`src/rtl/alu_mul_sequencer.sv`:
```
// -----------------------------------------------------------------------------
// alu_mul_sequencer
//
// Multi-cycle 16-bit shift-add multiplier that performs no arithmetic of its
// own. Every addition is issued to the shared Hack ALU, one operation per cycle:
//   ADD : acc   <= acc + mcand   (taken only when the current multiplier bit is 1)
//   DBL : mcand <= mcand + mcand (always taken; the multiplier also shifts right)
// The product is the low WIDTH bits with two's-complement wrap. Because of the
// wrap, the signed and unsigned interpretations of the product agree.
//
// Ports
//   clk       in   system clock; all state changes on the rising edge
//   reset_n   in   asynchronous active-low reset; aborts any operation in flight
//   start     in   request; sampled only in IDLE or DONE
//   a         in   multiplicand, captured when a start is accepted
//   b         in   multiplier, captured when a start is accepted
//   busy      out  high while in LOAD/ADD/DBL (registered)
//   done      out  one-cycle pulse; product is valid in the same cycle (registered)
//   product   out  result; held until the next operation completes (registered)
//   alu_x     out  ALU x operand (decoded from state and registers)
//   alu_y     out  ALU y operand (decoded from state and registers)
//   alu_ctrl  out  ALU control {zx,nx,zy,ny,f,no}
//   alu_out   in   ALU result; combinational, valid in the same cycle
//
// Parameters
//   WIDTH       operand/product width; only 16 is supported
//   EARLY_EXIT  1: finish once the remaining multiplier bits are all zero
//               0: always process all WIDTH multiplier bits
// -----------------------------------------------------------------------------
module alu_mul_sequencer #(
    parameter int WIDTH      = 16,
    parameter bit EARLY_EXIT = 1'b1
) (
    input  logic             clk,
    input  logic             reset_n,
    input  logic             start,
    input  logic [WIDTH-1:0] a,
    input  logic [WIDTH-1:0] b,
    output logic             busy,
    output logic             done,
    output logic [WIDTH-1:0] product,
    output logic [WIDTH-1:0] alu_x,
    output logic [WIDTH-1:0] alu_y,
    output logic [5:0]       alu_ctrl,
    input  logic [WIDTH-1:0] alu_out
);

    typedef enum logic [2:0] {
        S_IDLE,
        S_LOAD,
        S_ADD,
        S_DBL,
        S_DONE
    } state_t;

    // Hack ALU encodings: {zx,nx,zy,ny,f,no}
    localparam logic [5:0] CTRL_ZERO = 6'b101010;  // constant 0
    localparam logic [5:0] CTRL_ADD  = 6'b000010;  // x + y

    localparam logic [4:0] LAST_BIT = 5'(WIDTH - 1);

    state_t           r_state;
    logic [WIDTH-1:0] r_acc;
    logic [WIDTH-1:0] r_mcand;
    logic [WIDTH-1:0] r_mplr;
    logic [4:0]       r_bitcnt;
    logic             r_busy;
    logic             r_done;
    logic [WIDTH-1:0] r_product;

    logic [WIDTH-1:0] w_mplr_shr;
    logic             w_dbl_last;

    assign busy    = r_busy;
    assign done    = r_done;
    assign product = r_product;

    // Multiplier as it will be after the current DBL; when it is all zero no
    // further ADD can occur, so the loop may stop early.
    assign w_mplr_shr = r_mplr >> 1;
    assign w_dbl_last = (r_bitcnt == LAST_BIT) || (EARLY_EXIT && (w_mplr_shr == '0));

    // ALU drive decodes straight from state so the op lands in the same cycle
    // as the state that owns it.
    // NOTE: every output gets a default before the case; a path that leaves
    // one unassigned would infer a latch.
    always_comb begin
        alu_x    = '0;
        alu_y    = '0;
        alu_ctrl = CTRL_ZERO;
        case (r_state)
            S_ADD: begin
                alu_x    = r_acc;
                alu_y    = r_mcand;
                alu_ctrl = CTRL_ADD;
            end
            S_DBL: begin
                alu_x    = r_mcand;
                alu_y    = r_mcand;
                alu_ctrl = CTRL_ADD;
            end
            default: ;
        endcase
    end

    // NOTE: all state, including registered outputs, uses non-blocking
    // assignments so every register samples pre-edge values.
    always_ff @(posedge clk or negedge reset_n) begin
        if (!reset_n) begin
            r_state   <= S_IDLE;
            r_acc     <= '0;
            r_mcand   <= '0;
            r_mplr    <= '0;
            r_bitcnt  <= '0;
            r_busy    <= 1'b0;
            r_done    <= 1'b0;
            r_product <= '0;
        end else begin
            r_done <= 1'b0;
            case (r_state)
                S_IDLE, S_DONE: begin
                    if (start) begin
                        r_state  <= S_LOAD;
                        r_busy   <= 1'b1;
                        r_acc    <= '0;
                        r_mcand  <= a;
                        r_mplr   <= b;
                        r_bitcnt <= '0;
                    end else begin
                        r_state <= S_IDLE;
                        r_busy  <= 1'b0;
                    end
                end

                S_LOAD: begin
                    if (EARLY_EXIT && (r_mplr == '0)) begin
                        r_state   <= S_DONE;
                        r_busy    <= 1'b0;
                        r_done    <= 1'b1;
                        r_product <= r_acc;
                    end else if (r_mplr[0]) begin
                        r_state <= S_ADD;
                    end else begin
                        r_state <= S_DBL;
                    end
                end

                S_ADD: begin
                    r_acc   <= alu_out;
                    r_state <= S_DBL;
                end

                S_DBL: begin
                    r_mcand  <= alu_out;
                    r_mplr   <= w_mplr_shr;
                    r_bitcnt <= r_bitcnt + 5'd1;
                    if (w_dbl_last) begin
                        // Any ADD for this operation already happened, so acc
                        // holds the final product.
                        r_state   <= S_DONE;
                        r_busy    <= 1'b0;
                        r_done    <= 1'b1;
                        r_product <= r_acc;
                    end else if (r_mplr[1]) begin
                        r_state <= S_ADD;
                    end else begin
                        r_state <= S_DBL;
                    end
                end

                default: begin
                    r_state <= S_IDLE;
                    r_busy  <= 1'b0;
                end
            endcase
        end
    end

endmodule

```
`config.mk`:
```
export PLATFORM = asap7
export DESIGN_NAME = alu_mul_sequencer
export DESIGN_NICKNAME = d
export VERILOG_FILES = /design/src/rtl/alu_mul_sequencer.sv
export SDC_FILE = /design/constraint.sdc
export NUM_CORES = 1
export LEC_CHECK = 0
export BUFFER_PORTS_ARGS = -buffer_cell BUFx3_ASAP7_75t_R
export CAP_MARGIN = 20
export CORE_ASPECT_RATIO = 1.4
export CORE_MARGIN = 1
export CORE_UTILIZATION = 45
export CORNER = BC
export CTS_CLUSTER_DIAMETER = 20
export DETAILED_ROUTE_END_ITERATION = 8
export GPL_TIMING_DRIVEN = 0
export PLACE_DENSITY = 0.81
export SLEW_MARGIN = 20
export SYNTH_ARGS = -nofsm -noshare
export SYNTH_HDL_FRONTEND = slang
export SYNTH_SLANG_ARGS = --single-unit
```
`constraint.sdc`:
```
# times in ps, capacitances in fF
create_clock -name clk -period 220 [get_ports clk]
set_input_delay 22 -clock clk [delete_from_list [all_inputs] [get_ports clk]]
set_output_delay 22 -clock clk [all_outputs]
set_load 0.5 [all_outputs]
```
==> flow_metrics.tcl <==
set metrics [dict create \
    outcome "complete, but fails checks" \
    violations "negative setup slack" \
    holdCritStartpoint "alu_out[6]" \
    r2r_slack_ps 8 \
    holdPathStages 3 \
    max-cap-violations 0 \
    vias_per_cell 6.47 \
    yosys_warnings 1 \
    stdcell_count 750 \
    hold_viol 0 \
    crit_type "flip-flop to output pin" \
    powerDensity_nw_per_um2 43300 \
    grt.total_usage_pct 9.71 \
    worstPathCellList "BUFx3 -> INVx4 -> BUFx12f -> BUFx12f -> NAND2x2 -> OA211x2 -> BUFx3" \
    dp.cells 674 \
    cp_num_buf_inv 5 \
    place_area_um2 71.7 \
    clk_pin_slew_ps 18 \
    grt_start_max_net_pins 74 \
    synth_area_um2 56.7 \
    io_buffer_count 102 \
    power_leakage_nw 40.4 \
    fmax_ghz 4.50 \
    n_antenna_cell 0 \
    finalMaxSlewViolations 0 \
    drive_above_1_share_pct 43.4 \
    syn_inst 401 \
    firstDrtPassIters 4 \
    nNetsFinal 701 \
    die_w_um 11.5 \
    die_h_um 15.3 \
    initial_utilization_pct 46.3 \
    r2r_start "r_state[0]$_DFF_PN0_" \
    synth_top_area_share_pct 48.8 \
    gp_congestion 0.581 \
    crit_path_top_delay_cell "DFFASRHQNx1" \
    die-area_um2 175 \
    worstMarginPinSlew_ps 104 \
    drtAntennaViolNets 0 \
    period_minus_slack_ps 222 \
    layout_commonest_cell "BUFx3" \
    crit_end "alu_x[2]" \
    irDropWorstVdd_uv 9680 \
    dp_hpwl_mm 1.05 \
    slew_headroom_pct 67.5 \
    cp-startpoint "r_state[0]$_DFF_PN0_" \
    holdWs_ps 0.451 \
    grt_pass1_vias 4573 \
    cts_tree "built" \
    start_kind "flip-flop" \
    final_cell_mix "118 x BUFx3, 74 x TIEHIx1, 73 x DFFASRHQNx1" \
    finClkSkew_ps 2.99 \
    setup-tns-final_ps -6.03 \
    overflow 0 \
    clockBufferDepth 2 \
    ys_seq_area_share_pct 48.8 \
    cp.required_ps 198 \
    setup_ws_ps -1.98 \
    critPathMaxStageDelay_ps 44 \
    ys_ff_latch 73 \
    cts_max_level 3 \
    setup_viol 6 \
    rows 48 \
    yosys.area.top_type "DFFASRHQNx1" \
    fin_area_um2 80.0 \
    num-fill-cells 588 \
    fp.coreArea_um2 122 \
    cts_made_buffers 9 \
    synth.distinct_cells 29 \
    cp.arrival_ps 200 \
    root_buffer "BUFx4" \
    syn_avg_cell_area_um2 0.141 \
    drt_iter0_markers 121 \
    critical-path-top-delay-family "buffers and inverters" \
    drt-total-wl_mm 1.44 \
    cp-end-kind "output pin" \
    rsz0062_at_grt "yes" \
    hold_class "input pin to flip-flop" \
    reg2regPathDepth 8 \
    cts_num_sinks 73 \
    ios 107 \
    route.detailed.drc 0 \
    worstPathMaxFanout 6 \
    syn_to_final_growth_pct 41.2 \
    clk_latency_ps 47 \
    path_depth 7 \
    synth.area.top_cells "DFFASRHQNx1 49%, OA211x2 6.8%, AO32x1 6.6%" \
    wl_per_cell_um 1.92 \
    vias 4855 \
    grt_pass1_wl_mm 2.16 \
    finalCritPeriodShare_pct 101 \
    rr_endpoint "r_mcand[13]$_DFFE_PN0P_" \
]
repair_timing:
action | CTS | global route
setup endpoints to repair | 27 | 30
gates resized for setup | 24 | 19
hold buffers | 34 | 16
setup buffers | 5 | 4
cloned | 1 | 1
pin swaps | 0 | 13
endpoints found under the hold margin | 48 | 51
worst reg2reg max path: stages (launching register included):
cell         delay [ps]
DFFASRHQNx1          44
BUFx3                20
BUFx3                18
AND3x1               19
BUFx3                23
BUFx3                23
OA211x2              27
INVx1                 7
OA21x2               16
power by group:
part | switching, mW | internal, mW | total [mW] | leakage [nW]
Combinational | 0.927 | 1.11 | 2.04 | 30.4
Sequential | 0.206 | 0.845 | 1.05 | 8.37
Clock | 0.169 | 0.207 | 0.376 | 1.54
routing by layer:
metal / vias up / share of wire, % / wire length, um / GRT usage, %
M5: 0 / 5.6 / 81 / 4.20
M1: 1791 / - / - / -
M4: 93 / 11 / 162 / 2.62
M2: 2528 / 29 / 417 / 18.3
M7: - / 0 / 0 / 0
M6: 0 / 0 / 0 / 0
M3: 443 / 54 / 778 / 22.0
cell usage after synthesis, drive strengths merged:
| library cell | n |
|---|---|
| INV | 76 |
| DFFASRHQN | 73 |
| BUF | 36 |
| NAND2 | 34 |
| OA211 | 33 |
| AO32 | 32 |
| AO21 | 21 |
| AND4 | 19 |
| OA21 | 19 |
| NOR2 | 18 |
| AOI21 | 17 |
| AND3 | 4 |
| OAI21 | 4 |
| OR3 | 4 |
| AND2 | 3 |
| AND5 | 1 |
| AO221 | 1 |
| AO31 | 1 |
| NAND3 | 1 |
| OR2 | 1 |
| OR4 | 1 |
| TIEHI | 1 |
| TIELO | 1 |
worst min-delay path by stage:
stage,endpoint,slack (ps)
floorplan,busy$_DFFE_PN0P_,5
global placement,r_acc[5]$_DFFE_PN0P_,38
detailed placement,r_acc[2]$_DFFE_PN0P_,39
CTS,r_mcand[4]$_DFFE_PN0P_,0.05
global route,r_acc[6]$_DFFE_PN0P_,0.1
finish,r_mcand[6]$_DFFE_PN0P_,0.5
kinds of logic (layout without fill, tap and decap cells):
| kind of cell | count (synthesis) | count (layout) | synth area share (%) |
|---|---|---|---|
| AO/OA/AOI/OAI | 128 | 128 | 25.1 |
| buffers and inverters | 112 | 290 | 11.5 |
| flip-flops | 73 | 73 | 48.8 |
| other | 2 | 77 | 0.154 |
| AND/OR/NAND/NOR | 86 | 86 | 14.5 |
registers in the layout, indices dropped and copies added, names as in the netlist:
signal,count
r_state,2
done,1
product,16
r_bitcnt,5
r_acc,16
busy,1
r_mplr,16
r_mcand,16
final cells by class:
class                      instances  area, um^2  area share, %
multi-input combinational        214        22.8           28.5
buffer                            35        4.01           5.01
sequential                        73        27.7           34.6
clock buffer                      14        1.81           2.26
inverter                          76        3.48           4.35
timing repair buffer             164        14.0           17.5
tap                               96        2.80           3.50
clock inverter                     1      0.0729         0.0911
tie                               77        3.37           4.21
stage by stage:
stage                     util, %  power, mW  setup WS (ps)
after global routing         65.3       3.57          -7.89
final                        65.3       3.46          -1.98
after CTS                    62.9       3.33          0.228
after floorplan                 -       2.38           26.4
after global placement       58.5       2.84         -0.977
after detailed placement     58.5       2.87          -4.26
Note: power is estimated with default switching activity, not from simulation.
